==> src/rtl/uart_tx_fifo_if.sv <==
// rtl/uart_tx_fifo_if.sv - valid/ready write channel into the uart_tx_fifo queue
//
// Signals:
//   s_valid  master->slave  write request
//   s_data   master->slave  word to transmit (DATA_BITS wide)
//   s_ready  slave->master  queue can accept a word this cycle
interface uart_tx_fifo_if #(
    parameter int DATA_BITS = 8
);
    logic                 s_valid;
    logic [DATA_BITS-1:0] s_data;
    logic                 s_ready;

    modport master (output s_valid, output s_data, input s_ready);
    modport slave  (input s_valid, input s_data, output s_ready);
endinterface

==> src/rtl/uart_tx_fifo.sv <==
// rtl/uart_tx_fifo.sv - buffered UART transmitter with a small word FIFO and run-time baud/parity
//
// Optional feature macro: JSILICON_UART_PARITY_EN (defined = parity bit support,
// undefined = no PARITY state, parity_mode ignored).
//
// Ports:
//   clock        system clock, rising edge
//   reset_n      asynchronous active-low reset
//   clk_div      bit period minus one in clocks (0 treated as 1), latched per frame
//   parity_mode  00/11 none, 01 even, 10 odd, latched per frame
//   s_if         valid/ready write channel (slave side)
//   tx           serial line, idles high (registered)
//   busy         frame in progress (registered)
//   fifo_level   words currently queued (registered)
module uart_tx_fifo #(
    parameter int DATA_BITS  = 8,
    parameter int STOP_BITS  = 1,
    parameter int FIFO_DEPTH = 4,
    parameter int DIV_WIDTH  = 16
) (
    input  logic                          clock,
    input  logic                          reset_n,
    input  logic [DIV_WIDTH-1:0]          clk_div,
    input  logic [1:0]                    parity_mode,
    uart_tx_fifo_if.slave                 s_if,
    output logic                          tx,
    output logic                          busy,
    output logic [$clog2(FIFO_DEPTH):0]   fifo_level
);

    localparam int AW = $clog2(FIFO_DEPTH);
    localparam int LW = AW + 1;
    localparam logic [3:0]    LAST_DATA = 4'(DATA_BITS - 1);
    localparam logic [3:0]    LAST_STOP = 4'(STOP_BITS - 1);
    localparam logic [LW-1:0] FULL_LVL  = LW'(FIFO_DEPTH);

    typedef enum logic [2:0] {
        S_IDLE  = 3'd0,
        S_START = 3'd1,
        S_DATA  = 3'd2,
        S_STOP  = 3'd3
`ifdef JSILICON_UART_PARITY_EN
        , S_PARITY = 3'd4
`endif
    } state_t;

    // FIFO storage and bookkeeping
    logic [DATA_BITS-1:0] r_mem [FIFO_DEPTH];
    logic [AW-1:0]        r_wr_ptr;
    logic [AW-1:0]        r_rd_ptr;
    logic [LW-1:0]        r_level;

    // Serialiser
    state_t               r_state;
    state_t               w_state_next;
    logic [DIV_WIDTH-1:0] r_div;
    logic [DIV_WIDTH-1:0] r_cnt;
    logic [DIV_WIDTH-1:0] w_div_clamped;
    logic [3:0]           r_bit_cnt;
    logic [DATA_BITS-1:0] r_shift;
    logic [DATA_BITS-1:0] w_shift_next;
    logic                 r_tx;
    logic                 r_busy;
    logic                 w_tx_next;
    logic                 w_busy_next;

    logic                 w_push;
    logic                 w_pop;
    logic                 w_empty;
    logic                 w_tick;

`ifdef JSILICON_UART_PARITY_EN
    logic                 r_par_en;
    logic                 r_par_bit;
`else
    logic                 w_unused_parity;
    assign w_unused_parity = ^parity_mode;
`endif

    // s_ready looks only at the registered level, never at s_valid
    assign s_if.s_ready  = (r_level < FULL_LVL);
    assign w_push        = s_if.s_valid && s_if.s_ready;
    assign w_empty       = (r_level == '0);
    assign w_tick        = (r_cnt == r_div);
    assign w_div_clamped = (clk_div == '0) ? DIV_WIDTH'(1) : clk_div;

    assign tx         = r_tx;
    assign busy       = r_busy;
    assign fifo_level = r_level;

    // ---------------------------------------------------------------- FIFO
    always_ff @(posedge clock) begin
        if (w_push) begin
            r_mem[r_wr_ptr] <= s_if.s_data;
        end
    end

    always_ff @(posedge clock or negedge reset_n) begin
        if (!reset_n) begin
            r_wr_ptr <= '0;
            r_rd_ptr <= '0;
            r_level  <= '0;
        end else begin
            if (w_push) begin
                r_wr_ptr <= r_wr_ptr + AW'(1);
            end
            if (w_pop) begin
                r_rd_ptr <= r_rd_ptr + AW'(1);
            end
            case ({w_push, w_pop})
                2'b10:   r_level <= r_level + LW'(1);
                2'b01:   r_level <= r_level - LW'(1);
                default: r_level <= r_level;
            endcase
        end
    end

    // ------------------------------------------------------ state register
    always_ff @(posedge clock or negedge reset_n) begin
        if (!reset_n) begin
            r_state <= S_IDLE;
        end else begin
            r_state <= w_state_next;
        end
    end

    // ---------------------------------------------------- next-state logic
    // A pop happens only when a new frame is started, either from IDLE or
    // straight out of the last stop bit so consecutive frames have no gap.
    always_comb begin
        w_state_next = r_state;
        w_pop        = 1'b0;
        case (r_state)
            S_IDLE: begin
                if (!w_empty) begin
                    w_state_next = S_START;
                    w_pop        = 1'b1;
                end
            end
            S_START: begin
                if (w_tick) begin
                    w_state_next = S_DATA;
                end
            end
            S_DATA: begin
                if (w_tick && (r_bit_cnt == LAST_DATA)) begin
`ifdef JSILICON_UART_PARITY_EN
                    w_state_next = r_par_en ? S_PARITY : S_STOP;
`else
                    w_state_next = S_STOP;
`endif
                end
            end
`ifdef JSILICON_UART_PARITY_EN
            S_PARITY: begin
                if (w_tick) begin
                    w_state_next = S_STOP;
                end
            end
`endif
            S_STOP: begin
                if (w_tick && (r_bit_cnt == LAST_STOP)) begin
                    if (!w_empty) begin
                        w_state_next = S_START;
                        w_pop        = 1'b1;
                    end else begin
                        w_state_next = S_IDLE;
                    end
                end
            end
            default: w_state_next = S_IDLE;
        endcase
    end

    // -------------------------------------------------------- output logic
    // tx/busy are registered, so they are derived from the next state and
    // the next shift-register contents.
    always_comb begin
        w_shift_next = r_shift;
        if (w_pop) begin
            w_shift_next = r_mem[r_rd_ptr];
        end else if ((r_state == S_DATA) && w_tick) begin
            w_shift_next = r_shift >> 1;
        end

        w_tx_next = 1'b1;
        case (w_state_next)
            S_START:  w_tx_next = 1'b0;
            S_DATA:   w_tx_next = w_shift_next[0];
`ifdef JSILICON_UART_PARITY_EN
            S_PARITY: w_tx_next = r_par_bit;
`endif
            default:  w_tx_next = 1'b1;
        endcase

        w_busy_next = (w_state_next != S_IDLE);
    end

    always_ff @(posedge clock or negedge reset_n) begin
        if (!reset_n) begin
            r_tx   <= 1'b1;
            r_busy <= 1'b0;
        end else begin
            r_tx   <= w_tx_next;
            r_busy <= w_busy_next;
        end
    end

    // ------------------------------------------------------------ datapath
    // The divisor and parity choice are captured at pop time so a frame in
    // flight is immune to register writes. The bit timer restarts at every
    // boundary, so it never exceeds the latched divisor.
    always_ff @(posedge clock or negedge reset_n) begin
        if (!reset_n) begin
            r_cnt     <= '0;
            r_div     <= '0;
            r_bit_cnt <= '0;
            r_shift   <= '0;
`ifdef JSILICON_UART_PARITY_EN
            r_par_en  <= 1'b0;
            r_par_bit <= 1'b0;
`endif
        end else begin
            r_shift <= w_shift_next;
            if (w_pop) begin
                r_cnt     <= '0;
                r_bit_cnt <= '0;
                r_div     <= w_div_clamped;
`ifdef JSILICON_UART_PARITY_EN
                r_par_en  <= (parity_mode == 2'b01) || (parity_mode == 2'b10);
                // odd parity is the inverted XOR; parity_mode[1] selects it
                r_par_bit <= (^r_mem[r_rd_ptr]) ^ parity_mode[1];
`endif
            end else if (r_state != S_IDLE) begin
                if (w_tick) begin
                    r_cnt     <= '0;
                    r_bit_cnt <= (w_state_next != r_state) ? 4'd0 : (r_bit_cnt + 4'd1);
                end else begin
                    r_cnt <= r_cnt + DIV_WIDTH'(1);
                end
            end
        end
    end

endmodule

==> src/flat_wrapper.sv <==
// flat-port wrapper written by rule: the top's interface ports become plain ports
module uart_tx_fifo_flat 
#(
    parameter int DATA_BITS  = 8,
    parameter int STOP_BITS  = 1,
    parameter int FIFO_DEPTH = 4,
    parameter int DIV_WIDTH  = 16
)
  (clock, reset_n, clk_div, parity_mode, tx, busy, fifo_level, s_if_s_valid, s_if_s_data, s_if_s_ready);
  uart_tx_fifo_if #(.DATA_BITS(DATA_BITS)) s_if_i ();
  input  logic clock;
  input  logic reset_n;
  input  logic [DIV_WIDTH-1:0] clk_div;
  input  logic [1:0] parity_mode;
  output logic tx;
  output logic busy;
  output logic [$clog2(FIFO_DEPTH):0] fifo_level;
  input wire logic [$bits(s_if_i.s_valid)-1:0] s_if_s_valid;
  input wire logic [$bits(s_if_i.s_data)-1:0] s_if_s_data;
  output wire logic [$bits(s_if_i.s_ready)-1:0] s_if_s_ready;
  assign s_if_i.s_valid = s_if_s_valid;
  assign s_if_i.s_data = s_if_s_data;
  assign s_if_s_ready = s_if_i.s_ready;
  uart_tx_fifo #(.DATA_BITS(DATA_BITS), .STOP_BITS(STOP_BITS), .FIFO_DEPTH(FIFO_DEPTH), .DIV_WIDTH(DIV_WIDTH)) u_core (.clock(clock), .reset_n(reset_n), .clk_div(clk_div), .parity_mode(parity_mode), .s_if(s_if_i), .tx(tx), .busy(busy), .fifo_level(fifo_level));
endmodule
==> config.mk <==
export PLATFORM = ihp-sg13g2
export DESIGN_NAME = uart_tx_fifo_flat
export DESIGN_NICKNAME = d
export VERILOG_FILES = /design/src/rtl/uart_tx_fifo_if.sv /design/src/rtl/uart_tx_fifo.sv /design/src/flat_wrapper.sv
export SDC_FILE = /design/constraint.sdc
export NUM_CORES = 1
export LEC_CHECK = 0
export BUFFER_PORTS_ARGS = -buffer_cell sg13g2_buf_2
export CAP_MARGIN = 20
export CELL_PAD_IN_SITES_DETAIL_PLACEMENT = 1
export CELL_PAD_IN_SITES_GLOBAL_PLACEMENT = 2
export CORE_ASPECT_RATIO = 0.7
export CORE_MARGIN = 20
export CORE_UTILIZATION = 35
export CTS_CLUSTER_SIZE = 8
export DETAILED_ROUTE_END_ITERATION = 8
export HOLD_SLACK_MARGIN = 0.03
export PLACE_DENSITY_LB_ADDON = 0.15
export SETUP_SLACK_MARGIN = 0.5
export SYNTH_ARGS = -nofsm -noshare
export SYNTH_HDL_FRONTEND = slang
export SYNTH_SLANG_ARGS = --single-unit
==> constraint.sdc <==
create_clock -name clock -period 1.8 [get_ports clock]
set_input_delay 0.09 -clock clock [delete_from_list [all_inputs] [get_ports clock]]
set_output_delay 0.09 -clock clock [all_outputs]
set_load 0.05 [all_outputs]
# --- Word-level counts from Yosys, hierarchy flattened ---
# Memories as Yosys holds them, arrays and structs flattened.
# Index checks and enable logic that the tools add are counted.
# Widths: inputs -> output; s select.
op_classes:
  n_addsub: 6
  order_cmp: 1
  eq_ne: 10
  mux: 23
  n_reduce_logical: 15
op_table:
  columns: ["operator", "n"]
  rows:
  - ["$mux 16", 4]
  - ["$add 16x1->16 const B", 1]
  - ["$eq 16x16->1", 1]
  - ["$logic_not 16->1", 1]
  - ["$mux 4", 4]
  - ["$mux 8", 2]
  - ["$mux 3", 4]
  - ["$pmux 3 s4", 1]
  - ["$eq 3x2->1 const B", 3]
  - ["$reduce_bool 2->1", 4]
  - ["$eq 3x1->1 const B", 2]
  - ["$logic_not 3->1", 2]
  - ["$pmux 3 s2", 1]
  - ["$reduce_bool 3->1", 2]
  - ["$mux 1", 5]
  - ["$add 2x1->2 const B", 2]
  - ["$add 4x1->4 const B", 1]
  - ["$eq 4x3->1 const B", 1]
  - ["$logic_and 1x1->1", 4]
  - ["$logic_not 4->1", 1]
  - ["$pmux 1 s2", 2]
  - ["$add 3x1->3 const B", 1]
  - ["$lt 3x3->1 const B", 1]
  - ["$ne 3x3->1", 1]
  - ["4 further kinds", 4]
totals:
  regBits: 56
  ramBits: 32
  in_bits: 29
  out_inout_bits: 6
  wordCells: 67
  mem_count: 1
mem_list:
  columns: ["memory", "words", "width", "read_ports", "rd_clocked_by_memory_dff", "write_ports", "line_no", "rtl"]
  rows:
  - ["u_core.r_mem", 4, 8, 1, 0, 1, "uart_tx_fifo.sv:48", "logic [DATA_BITS-1:0] r_mem [FIFO_DEPTH];"]

# --- Depth between registers and ports, before layout ---
# Gate-level depths: netlist of run 1.
depth:
  ltp_word: 9
  mapped_depth: 9
  ltp_nobuf: 7

# --- Least setup slack after synthesis of run 1 ---
# No wires, ideal clock.
synth_path:
  path_kind: "flip-flop to flip-flop"
  from: "reg u_core.r_level[0] (netlist: u_core.fifo_level[0])"
  to: "reg u_core.r_cnt[15]"
  setup_time_ns: 0.121
  arrival_ns: 1.440
  required_ns: 1.679
  slack_ns: 0.239
  path_stages_with_launch: 8
  path_buffers: 0
  period_less_slack_ns: 1.561
  path_cell_list: "dfrbpq_1 nor3_2 a21oi_1 nand3_1 nor3_1 nand4_1 xor2_1 nor2_1"
synth_between:
  elab_chain_len: 5
  elab_cells_between_ends: 6
synth_lines:
  columns: ["element", "line_no", "rtl"]
  rows:
  - ["from (decl)", "uart_tx_fifo.sv:51", "logic [LW-1:0] r_level;"]
  - ["from (signal assigned)", "uart_tx_fifo.sv:111", "2'b10: r_level <= r_level + LW'(1);"]
  - ["from (signal assigned)", "uart_tx_fifo.sv:112", "2'b01: r_level <= r_level - LW'(1);"]
  - ["from (signal assigned)", "uart_tx_fifo.sv:113", "default: r_level <= r_level;"]
  - ["$logic_not 3->1 (*)", "uart_tx_fifo.sv:83", "assign w_empty = (r_level == '0);"]
  - ["$mux 1 (*)", "uart_tx_fifo.sv:135, uart_tx_fifo.sv:163", null]
  - ["$mux 1", "uart_tx_fifo.sv:162", "if (w_tick && (r_bit_cnt == LAST_STOP)) begin"]
  - ["$pmux 1 s2 (*)", "uart_tx_fifo.sv:133", "case (r_state)"]
  - ["$mux 16 / $reduce_bool 2->1 (equally long branches)", null, null]
  - ["to (signal assigned)", "uart_tx_fifo.sv:239", "r_cnt <= r_cnt + DIV_WIDTH'(1);"]
  - ["to (decl)", "uart_tx_fifo.sv:57", "logic [DIV_WIDTH-1:0] r_cnt;"]
# Mark *: on every way between the ends. The rest lies on a longest branch, timed or not.
# A chain may end at the register's enable or synchronous reset.

# --- Worst setup path in the final report of run 1 ---
layout_path:
  from: "reg u_core.r_bit_cnt[1]"
  to: "reg u_core.r_div[3]"
layout_between:
  elab_chain_len: 4
layout_lines:
  columns: ["element", "line_no", "rtl"]
  rows:
  - ["from (decl)", "uart_tx_fifo.sv:59", "logic [3:0] r_bit_cnt;"]
  - ["from (signal assigned)", "uart_tx_fifo.sv:237", "r_bit_cnt <= (w_state_next != r_state) ? 4'd0 : (r_bit_cnt + 4'd1);"]
  - ["$logic_not 4->1", "uart_tx_fifo.sv:162", null]
  - ["$logic_and 1x1->1", "uart_tx_fifo.sv:162", null]
  - ["$mux 1", "uart_tx_fifo.sv:162", null]
  - ["$pmux 1 s2", "uart_tx_fifo.sv:133", null]
  - ["to (signal assigned)", "uart_tx_fifo.sv:228", "r_div <= w_div_clamped;"]
  - ["to (decl)", "uart_tx_fifo.sv:56", "logic [DIV_WIDTH-1:0] r_div;"]
# Every way passes these cells.

==> results.sh, run 1 <==
export IMPL_drt_wirelength_per_cell_um=28.0
export IMPL_period_minus_slack_ns=1.45
export IMPL_use_metal2_pct=12.3
export IMPL_grt_pass1_wl_mm=21.9
export IMPL_hp_start="s_if_s_valid"
export IMPL_ioPinCount=35
export IMPL_maxSlewViolCount=0
export IMPL_cts_clk_slew_worst_paths_ns=0.03
export IMPL_fanout_violations=1
export IMPL_synth_most_common_cell="dfrbpq_1"
export IMPL_crit_buf_inv=3
export IMPL_start_util_pct=36.5
export IMPL_synth_top_area_share_pct=57.2
export IMPL_cts_htree_levels=4
export IMPL_drt_vias_per_instance=5.78
export IMPL_p_leak_nw=688
export IMPL_outcome="finished with violations"
export IMPL_synthTopCellsByCount="87 x dfrbpq_1, 47 x mux2_1, 28 x xor2_1, 25 x nor2_1, 18 x inv_1"
export IMPL_grt_overflow=0
export IMPL_setup_tns_ns=0
export IMPL_max_cap_violations=0
export IMPL_avgSynthCellArea_sq_um=21.7
export IMPL_critPathLaunch="u_core.r_bit_cnt[1]"
export IMPL_path_cells="nor4_2 > inv_1 > nor3_1 > a21oi_2 > nor2_2 > buf_8 > buf_2 > mux2_1"
export IMPL_root_buffer="buf_8"
export IMPL_grt_busiest_layer="Metal2"
export IMPL_use_metal3_pct=10.3
export IMPL_worstReg2RegStart="u_core.r_bit_cnt[1]"
export IMPL_synth_distinct_cells=31
export IMPL_synth_top_area_cell="dfrbpq_1"
export IMPL_die_x_um=214
export IMPL_rsz0062_at_grt="true"
export IMPL_maxSlewHeadroom_pct=87.9
export IMPL_instances_no_fill=501
export IMPL_syn_area_sq_um=7460
export IMPL_final_nets=517
export IMPL_period_share_pct=80.6
export IMPL_grt_usage_pct=5.60
export IMPL_power_density_nw_per_um2=500
export IMPL_antenna_found_initial=0
export IMPL_num_vias=2894
export IMPL_ys_seq_area_share_pct=57.2
export IMPL_port_buffers=32
export IMPL_area_growth_pct=34.8
export IMPL_failed_checks="fanout limit"
export IMPL_grt_max_degree=17
export IMPL_grt_use_metal4_pct=0
export IMPL_cts_buffers=17
export IMPL_yosys_warnings=1
export IMPL_drt_iter0_drc=88
export IMPL_cts_sinks=87
export IMPL_insertion_delay_ns=0.30
export IMPL_fillers=1260
export IMPL_cts_buffer_depth=2
export IMPL_die_y_um=162
export IMPL_place_gp_congestion=0.479
export IMPL_slowest_delay_ns=0.22
export IMPL_first_pass_iters=4
export IMPL_cp_start_kind="flip-flop"
export IMPL_critPathMaxFanout=8
export IMPL_ys_ff_latch=87
export IMPL_core_area_sq_um=20400
export IMPL_end_kind="flip-flop"
export IMPL_skew_ns=0.0101
export IMPL_wirelength_mm=14.0
export IMPL_peakVddDrop_mv=8.58
export IMPL_first_global_vias=3349
export IMPL_drcViolationCount=0
export IMPL_place_hpwl_mm=9.72
export IMPL_ys_flop_type="dfrbpq_1"
export IMPL_fmax_ghz=0.689
export IMPL_taps=0
export IMPL_dp_cells=420
export IMPL_required_ns=1.98
export IMPL_worst_pin_slew_ns=0.304
export IMPL_cts_tree="built"
export IMPL_syn_inst=343
export IMPL_ys_top_cells_by_area="dfrbpq_1 57%, mux2_1 11%, xor2_1 5.5%"
export IMPL_setup_viol=0
export IMPL_path_delay_family="simple AND/OR/NAND/NOR gates"
export IMPL_dieArea_sq_um=34800
export IMPL_row_count=31
export IMPL_drive_gt1_share_pct=27.5
export IMPL_holdCritPathClass="input pin to flip-flop"
export IMPL_finalHoldViolations=0
export IMPL_antenna_cells=0
export IMPL_slowest_stage="nor4_2"
export IMPL_ant_nets=0
export IMPL_arrival_ns=1.63
export IMPL_crit_type="flip-flop to flip-flop"
[area by class of cell]
type	count	area (sq um)	share of cell area (%)
flip-flops and latches	87	4300	42.8
multi-input cells	225	3150	31.3
repair buffers	107	1440	14.3
clock buffers	23	793	7.89
tie cells	32	232	2.31
inverters	18	98.0	0.975
clock inverters	9	49.0	0.487
[final timing paths]
path | slack [ns] | cells past startpoint | endpoint
hold / removal | 0.07 | 3 | u_core.r_wr_ptr[0]
min in group asynchronous | 0.37 | 2 | u_core.r_cnt[3]
hold reg to reg | 0.30 | 2 | u_core.r_shift[6]
max in group asynchronous | 0.86 | 4 | u_core.r_shift[7]
setup / recovery | 0.35 | 8 | u_core.r_div[3]
setup reg to reg | 0.35 | 8 | u_core.r_div[3]
[stage by stage]
step	instance area, sq um	hold slack, ns	total power (W)	util [%]	setup WS, ns
after floorplan	7770	0.187	0.00287	-	0.458
after global placement	8140	0.288	0.00295	39.8	0.157
after detailed placement	8140	0.290	0.00295	39.8	0.128
after CTS	9770	0.0818	0.00504	47.8	0.388
after global routing	10100	0.0723	0.00516	49.2	0.271
final	10100	0.0671	0.00502	49.2	0.349
[sequential cells by signal (all words and copies together) (netlist names)]
signal / count
u_core.r_mem: 32
u_core.r_cnt: 16
u_core.r_div: 16
u_core.r_shift: 8
u_core.r_bit_cnt: 4
u_core.fifo_level: 3
u_core.r_rd_ptr: 2
u_core.r_state: 2
u_core.r_wr_ptr: 2
u_core.busy: 1
u_core.tx: 1
[power breakdown]
group	internal [W]	total [W]	switching [W]
combinational	0.000130	0.000247	0.000117
clock	0.00138	0.00203	0.000644
sequential	0.00270	0.00275	0.0000525
[tightest hold or removal path: stages]
cell and delay, ns:
buf_2 0.06, nor2b_2 0.11, xor2_1 0.06
[timing repair]
action,CTS,global route
hold buffers,25,0
setup buffers,19,5
gates cloned,0,0
pin swaps,14,19
gates resized for setup,38,38
hold endpoints to repair,50,0
setup endpoints to repair,61,68
[layer usage]
metal	wire length, um	up-vias	part of all wire, %
Metal5	6	-	0.043
Metal4	129	2	0.92
Metal3	7020	19	50
Metal2	6880	1325	49
Metal1	-	1548	-
[cells by family (layout without fill, tap and decap cells)]
| logic type | after synthesis | count (layout) | share of synthesized area (%) |
|---|---|---|---|
| AND/OR/NAND/NOR | 98 | 98 | 12.0 |
| flip-flops | 87 | 87 | 57.2 |
| multiplexers | 56 | 56 | 15.8 |
| XOR/XNOR | 37 | 37 | 7.20 |
| AO/OA/AOI/OAI | 34 | 34 | 4.50 |
| buffers and inverters | 30 | 157 | 3.26 |
| other | 1 | 32 | 0.0973 |
[placed cells by master, fill, tap and decap left out, drive strengths merged, types with 9 or more instances in the layout]
master	n
a21oi	10
buf	105
dfrbpq	87
dlygate4sd3	25
inv	27
mux2	48
nand2	15
nand3	10
nor2	26
nor3	10
nor4	9
o21ai	16
tiehi	32
xnor2	9
xor2	28
(Power assumes the default switching activity.)
==> run 2: changes to the inputs <==
ABC_AREA = 1   (was default)
clock period = 1.3 ns   (was 1.8 ns; I/O delays follow)
==> run 2 against run 1 <==
  * The flow finishes with violations (fanout limit, setup timing)
  * Cell area rose by 13%
  * Largest power group unchanged
  * First-iteration DRC count increased by 26%
  * Fmax increased by 0.29%
  * Clock power up 37%
==> results.sh, run 2 <==
export IMPL_synth_top_area_share_pct=55.9
export IMPL_final_area_sq_um=11400
export IMPL_ioPinCount=35
export IMPL_row_count=31
export IMPL_place_area_sq_um=9020
export IMPL_failed_checks="fanout limit, setup timing"
export IMPL_regMostFlops="u_core.r_mem"
export IMPL_drt_iter0_drc=111
export IMPL_antenna_found_initial=0
export IMPL_ys_seq_area_share_pct=55.9
export IMPL_die_x_um=216
export IMPL_num_vias=3754
export IMPL_antenna_cells=0
export IMPL_hp_start="clk_div[6]"
export IMPL_required_ns=1.46
export IMPL_taps=0
export IMPL_synthSimpleGateAreaFrac_pct=20.3
export IMPL_largest_register_ffs=32
export IMPL_dp_cells=619
export IMPL_start_util_pct=37.0
export IMPL_worst_pin_slew_ns=0.252
export IMPL_setup_slack_ns=-0.146
export IMPL_crit_type="flip-flop to flip-flop"
export IMPL_cts_clk_slew_worst_paths_ns=0.03
export IMPL_wl_metal2_mm=8.99
export IMPL_synth_xor_area_share_pct=3.81
export IMPL_setup_viol=51
export IMPL_drt_vias_per_instance=5.31
export IMPL_instances_no_fill=707
export IMPL_avgSynthCellArea_sq_um=16.3
export IMPL_synth_top_area_cell="dfrbpq_1"
export IMPL_critPathMaxFanout=3
export IMPL_place_ws_ns=-0.155
export IMPL_critPathLaunch="u_core.r_cnt[12]"
export IMPL_largestRegisters="u_core.r_mem x32, u_core.r_cnt x16, u_core.r_div x16"
export IMPL_outcome="finished with violations"
export IMPL_grt_max_degree=17
export IMPL_grt_overflow=0
export IMPL_syn_inst=468
export IMPL_ys_flop_type="dfrbpq_1"
export IMPL_skew_ns=0.00504
export IMPL_place_hpwl_mm=12.3
export IMPL_worstReg2RegStart="u_core.r_cnt[12]"
export IMPL_peakVddDrop_mv=25.4
export IMPL_dieArea_sq_um=35400
export IMPL_grt_pass1_wl_mm=27.1
export IMPL_maxSlewHeadroom_pct=90.0
export IMPL_core_area_sq_um=20600
export IMPL_first_pass_iters=4
export IMPL_cts_htree_levels=4
export IMPL_final_common_cell="buf_1"
export IMPL_cts_sinks=87
export IMPL_final_util_pct=55.2
export IMPL_end_kind="flip-flop"
export IMPL_setup_tns_ns=-4.59
export IMPL_wirelength_mm=17.5
export IMPL_drive_gt1_share_pct=28.4
export IMPL_fanout_violations=1
export IMPL_power_density_nw_per_um2=924
export IMPL_max_cap_violations=0
export IMPL_cts_buffers=17
export IMPL_place_gp_congestion=0.498
export IMPL_rsz0062_at_grt="true"
export IMPL_synth_distinct_cells=29
export IMPL_final_nets=724
export IMPL_finalHoldViolations=0
export IMPL_cts_buffer_depth=2
export IMPL_root_buffer="buf_8"
export IMPL_cts_tree="built"
export IMPL_ant_nets=0
export IMPL_wl_metal4_um=120
export IMPL_insertion_delay_ns=0.30
export IMPL_arrival_ns=1.61
export IMPL_first_global_vias=4221
export IMPL_synth_most_common_cell="dfrbpq_1"
export IMPL_ys_ff_latch=87
export IMPL_synth_compound_area_share_pct=11.9
export IMPL_grt_usage_pct=6.72
export IMPL_ys_top_cells_by_area="dfrbpq_1 56%, nand2_1 7.5%, o21ai_1 5.7%"
export IMPL_synth_comb_area_leader="simple AND/OR/NAND/NOR gates"
export IMPL_layout_common_cells="92 x buf_1, 68 x dfrbpq_1, 58 x nand2_1"
export IMPL_area_growth_pct=49.3
export IMPL_p_leak_nw=599
export IMPL_drt_wirelength_per_cell_um=24.8
export IMPL_syn_area_sq_um=7630
export IMPL_port_buffers=32
export IMPL_die_y_um=164
export IMPL_synthTopCellsByCount="87 x dfrbpq_1, 79 x nand2_1, 54 x nor2_1, 48 x o21ai_1, 47 x inv_1"
export IMPL_muxShareOfSynthArea_pct=2.62
export IMPL_period_minus_slack_ns=1.45
export IMPL_cp_start_kind="flip-flop"
export IMPL_drcViolationCount=0
export IMPL_holdCritPathClass="input pin to flip-flop"
export IMPL_period_share_pct=111
export IMPL_yosys_warnings=1
export IMPL_maxSlewViolCount=0
export IMPL_metal3_length_mm=8.41
export IMPL_fmax_ghz=0.691
## run 2: cell count changes after synthesis, moves of 26 or more
cell     change
mux2_1      -36
o21ai_1     +32
inv_1       +29
xor2_1      -26
nor2_1      +29
nand2_1     +64
## run 2: metrics by stage
stage | power (W) | hold slack, ns
after floorplan | 0.00658 | 0.162
after global placement | 0.00726 | 0.255
after detailed placement | 0.00734 | 0.257
after CTS | 0.0104 | 0.0876
after global routing | 0.0110 | 0.121
final | 0.0105 | 0.119
## run 2: final timing paths
check                      depth (start not counted)  slack (ns)              endpoint
min in group asynchronous                          2        0.13   u_core.r_bit_cnt[2]
min                                                5        0.12       u_core.r_div[0]
min reg2reg                                        2        0.29    u_core.r_mem[3][1]
max reg2reg                                       16       -0.15  u_core.fifo_level[1]
max                                               16       -0.15  u_core.fifo_level[1]
max in group asynchronous                          3        0.84      u_core.r_div[10]
## run 2: kinds of logic (layout without fill, tap and decap cells)
| kind of cell | count (synthesis) | after routing |
|---|---|---|
| AO/OA/AOI/OAI | 94 | 94 |
| XOR/XNOR | 20 | 20 |
| buffers and inverters | 64 | 272 |
| flip-flops | 87 | 87 |
| multiplexers | 11 | 11 |
| other | 1 | 32 |
| AND/OR/NAND/NOR | 191 | 191 |
## run 2: area by class of cell
cell class / instances / area (sq um)
Fill cell: 1362 / 9260
Timing Repair Buffer: 191 / 2470
Multi-Input combinational cell: 316 / 3200
Sequential cell: 87 / 4300
Tie cell: 32 / 232
Clock buffer: 22 / 786
Clock inverter: 9 / 49.0
Inverter: 50 / 345
## run 2: repair_timing
item | CTS | global route
setup endpoints to repair | 86 | 87
hold buffers | 24 | 0
setup buffers | 20 | 13
endpoints found under the hold margin | 47 | 0
pin swaps | 15 | 21
resized for setup | 60 | 69
## run 2: power by group
group / internal [W] / switching, W
sequential: 0.00499 / 0.000402
clock: 0.00190 / 0.000887
combinational: 0.00115 / 0.00118
total: 0.00805 / 0.00247
## run 2: metal layers
metal	global-route usage, %	vias to the layer above	part of all wire (%)
Metal1	-	2036	-
Metal2	15.0	1689	51
Metal3	12.2	29	48
Metal4	0	0	0.68
Metal5	0	-	0
## run 2: worst max-delay path: stages, from the launching register on
cell	delay, ns
dfrbpq_2	0.19
inv_2	0.03
nor2_2	0.03
nor2_1	0.07
nand2_1	0.07
nor2_2	0.09
nand2_2	0.08
nor2_2	0.08
nand3_1	0.11
nand2_2	0.06
nand2_2	0.07
buf_8	0.10
buf_8	0.08
inv_8	0.03
nand2_2	0.06
and2_1	0.08
o21ai_1	0.09
==> run 3: changes to the inputs <==
==> constraint.sdc (replaced) <==
create_clock -name clock -period 1.3 [get_ports clock]
set_input_delay 0.065 -clock clock [delete_from_list [all_inputs] [get_ports clock]]
set_output_delay 0.065 -clock clock [all_outputs]
set_load 0.005 [all_outputs]
==> run 3 against run 2 <==
  * The run still ends with fanout limit, setup timing unresolved
  * Register-to-register slack worse by 0.14 ns
  * Cell area down 1.4%
  * Clock skew up 0.0035 ns
  * First-iteration DRC count up 26%
  * Routed wire length down 0.50%
  * Fmax down 8.6%
  * Flip-flop and latch count unchanged
==> results.sh, run 3 (same netlist as run 2, synthesis figures left out) <==
export IMPL_outcome="finished with violations"
export IMPL_failed_checks="fanout limit, setup timing"
export IMPL_wirelength_mm=17.4
export IMPL_power_density_nw_per_um2=932
export IMPL_port_buffers=32
export IMPL_worst_pin_slew_ns=0.380
export IMPL_cts_buffers=17
export IMPL_cts_htree_levels=4
export IMPL_place_gp_congestion=0.509
export IMPL_highest_layer="Metal5"
export IMPL_setup_slack_ns=-0.282
export IMPL_wl_metal2_mm=8.55
export IMPL_antenna_found_initial=0
export IMPL_final_common_cell="buf_1"
export IMPL_root_buffer="buf_8"
export IMPL_p_leak_nw=606
export IMPL_drt_vias_per_instance=5.33
export IMPL_drt_iter0_drc=140
export IMPL_holdCritPathClass="input pin to asynchronous set/reset pin"
export IMPL_dieArea_sq_um=35400
export IMPL_wl_metal4_um=234
export IMPL_dp_cells=620
export IMPL_finalHoldViolations=0
export IMPL_critPathMostFrequentCell="nand2_2"
export IMPL_power_total_w=0.0105
export IMPL_layout_common_cells="96 x buf_1, 72 x dfrbpq_1, 58 x nand2_1"
export IMPL_setup_tns_ns=-11.40
export IMPL_insertion_delay_ns=0.30
export IMPL_fmax_ghz=0.632
export IMPL_metal3_length_mm=8.63
export IMPL_cts_buffer_depth=2
export IMPL_taps=0
export IMPL_largest_register_ffs=32
export IMPL_die_y_um=164
export IMPL_first_pass_iters=4
export IMPL_crit_buf_inv=3
export IMPL_slowest_delay_ns=0.19
export IMPL_instances_no_fill=716
export IMPL_place_hpwl_mm=12.6
export IMPL_end_kind="flip-flop"
export IMPL_period_share_pct=122
export IMPL_grt_overflow=0
export IMPL_crit_type="flip-flop to flip-flop"
export IMPL_grt_max_degree=17
export IMPL_final_nets=733
export IMPL_path_delay_family="simple AND/OR/NAND/NOR gates"
export IMPL_cts_sinks=87
export IMPL_peakVddDrop_mv=10.9
export IMPL_final_util_pct=54.4
export IMPL_period_minus_slack_ns=1.58
export IMPL_place_area_sq_um=8890
export IMPL_cts_clk_slew_worst_paths_ns=0.03
export IMPL_maxSlewHeadroom_pct=84.9
export IMPL_path_cells="xnor2_1 > nand2_1 > nor2_2 > nand2_2 > nor2_2 > nand3_1 > nand2_2 > nand2_2 > buf_2 > buf_8 > buf_16 > nand2_2 > nand2_2 > xor2_1"
export IMPL_required_ns=1.47
export IMPL_final_area_sq_um=11200
export IMPL_arrival_ns=1.76
export IMPL_drcViolationCount=0
export IMPL_critPathMaxFanout=5
export IMPL_core_area_sq_um=20600
export IMPL_row_count=31
export IMPL_antenna_cells=0
export IMPL_slowest_stage="dfrbpq_1"
export IMPL_skew_ns=0.00852
export IMPL_area_growth_pct=47.1
export IMPL_drt_wirelength_per_cell_um=24.3
export IMPL_grt_usage_pct=6.75
export IMPL_regMostFlops="u_core.r_mem"
export IMPL_grt_pass1_wl_mm=27.2
export IMPL_start_util_pct=37.0
export IMPL_cts_tree="built"
export IMPL_maxSlewViolCount=0
export IMPL_cp_start_kind="flip-flop"
export IMPL_die_x_um=216
export IMPL_max_cap_violations=0
export IMPL_num_vias=3813
export IMPL_largestRegisters="u_core.r_mem x32, u_core.r_cnt x16, u_core.r_div x16"
export IMPL_fanout_violations=1
export IMPL_rsz0062_at_grt="true"
export IMPL_setup_viol=53
export IMPL_ioPinCount=35
export IMPL_first_global_vias=4283
export IMPL_drive_gt1_share_pct=24.6
export IMPL_ant_nets=0
run 3: cell types whose count changed in the layout (fill, tap and decap cells not counted), sizes merged:
cell,previous run,this run
buf,189,197
dlygate4sd3,24,25
run 3: where the power goes:
group	internal, W	switching [W]
Clock	0.00191	0.000905
Combinational	0.00117	0.00111
Sequential	0.00498	0.000386
run 3: layout make-up:
type	count	area, sq um
fill	1369	9420
clock inverter	9	49.0
multi-input combinational	316	3080
tie	32	232
clock buffer	22	786
inverter	50	319
timing repair buffer	200	2460
sequential	87	4290
run 3: layer usage:
layer	vias to the layer above	track usage, %
Metal1	2049	-
Metal2	1724	15.0
Metal4	2	0.128
Metal5	-	0
Metal3	38	12.2
run 3: metrics by stage:
step	hold WS, ns	setup WS, ns
finish	0.0754	-0.282
detailed placement	0.253	-0.213
CTS	0.0699	-0.218
global route	0.0958	-0.408
global placement	0.252	-0.145
floorplan	0.162	0.0337
run 3: what timing repair did:
action	4_1_cts	5_1_grt
pin swaps	18	18
endpoints found under the setup margin	86	88
endpoints found under the hold margin	51	0
gates resized for setup	60	49
hold buffers	25	0
setup buffers	30	10
run 3: final timing paths:
check	from	end	slack (ns)	cells past startpoint
worst min-delay path	reset_n	u_core.r_div[7]	0.08	2
min in group clock	clk_div[2]	u_core.r_div[0]	0.14	5
worst max-delay path	u_core.r_div[10]	u_core.fifo_level[0]	-0.28	14
max in group asynchronous	reset_n	u_core.r_cnt[1]	0.86	2
worst min register to register	u_core.r_mem[3][1]	u_core.r_mem[3][1]	0.29	2
worst max register to register	u_core.r_div[10]	u_core.fifo_level[0]	-0.28	14
run 3: worst reg2reg max path, delay by kind of cell (launching register included):
| kind | cells | stage delay (ns) |
|---|---|---|
| AND/OR/NAND/NOR | 9 | 0.75 |
| XOR/XNOR | 2 | 0.26 |
| buffers and inverters | 3 | 0.26 |
| flip-flops | 1 | 0.19 |
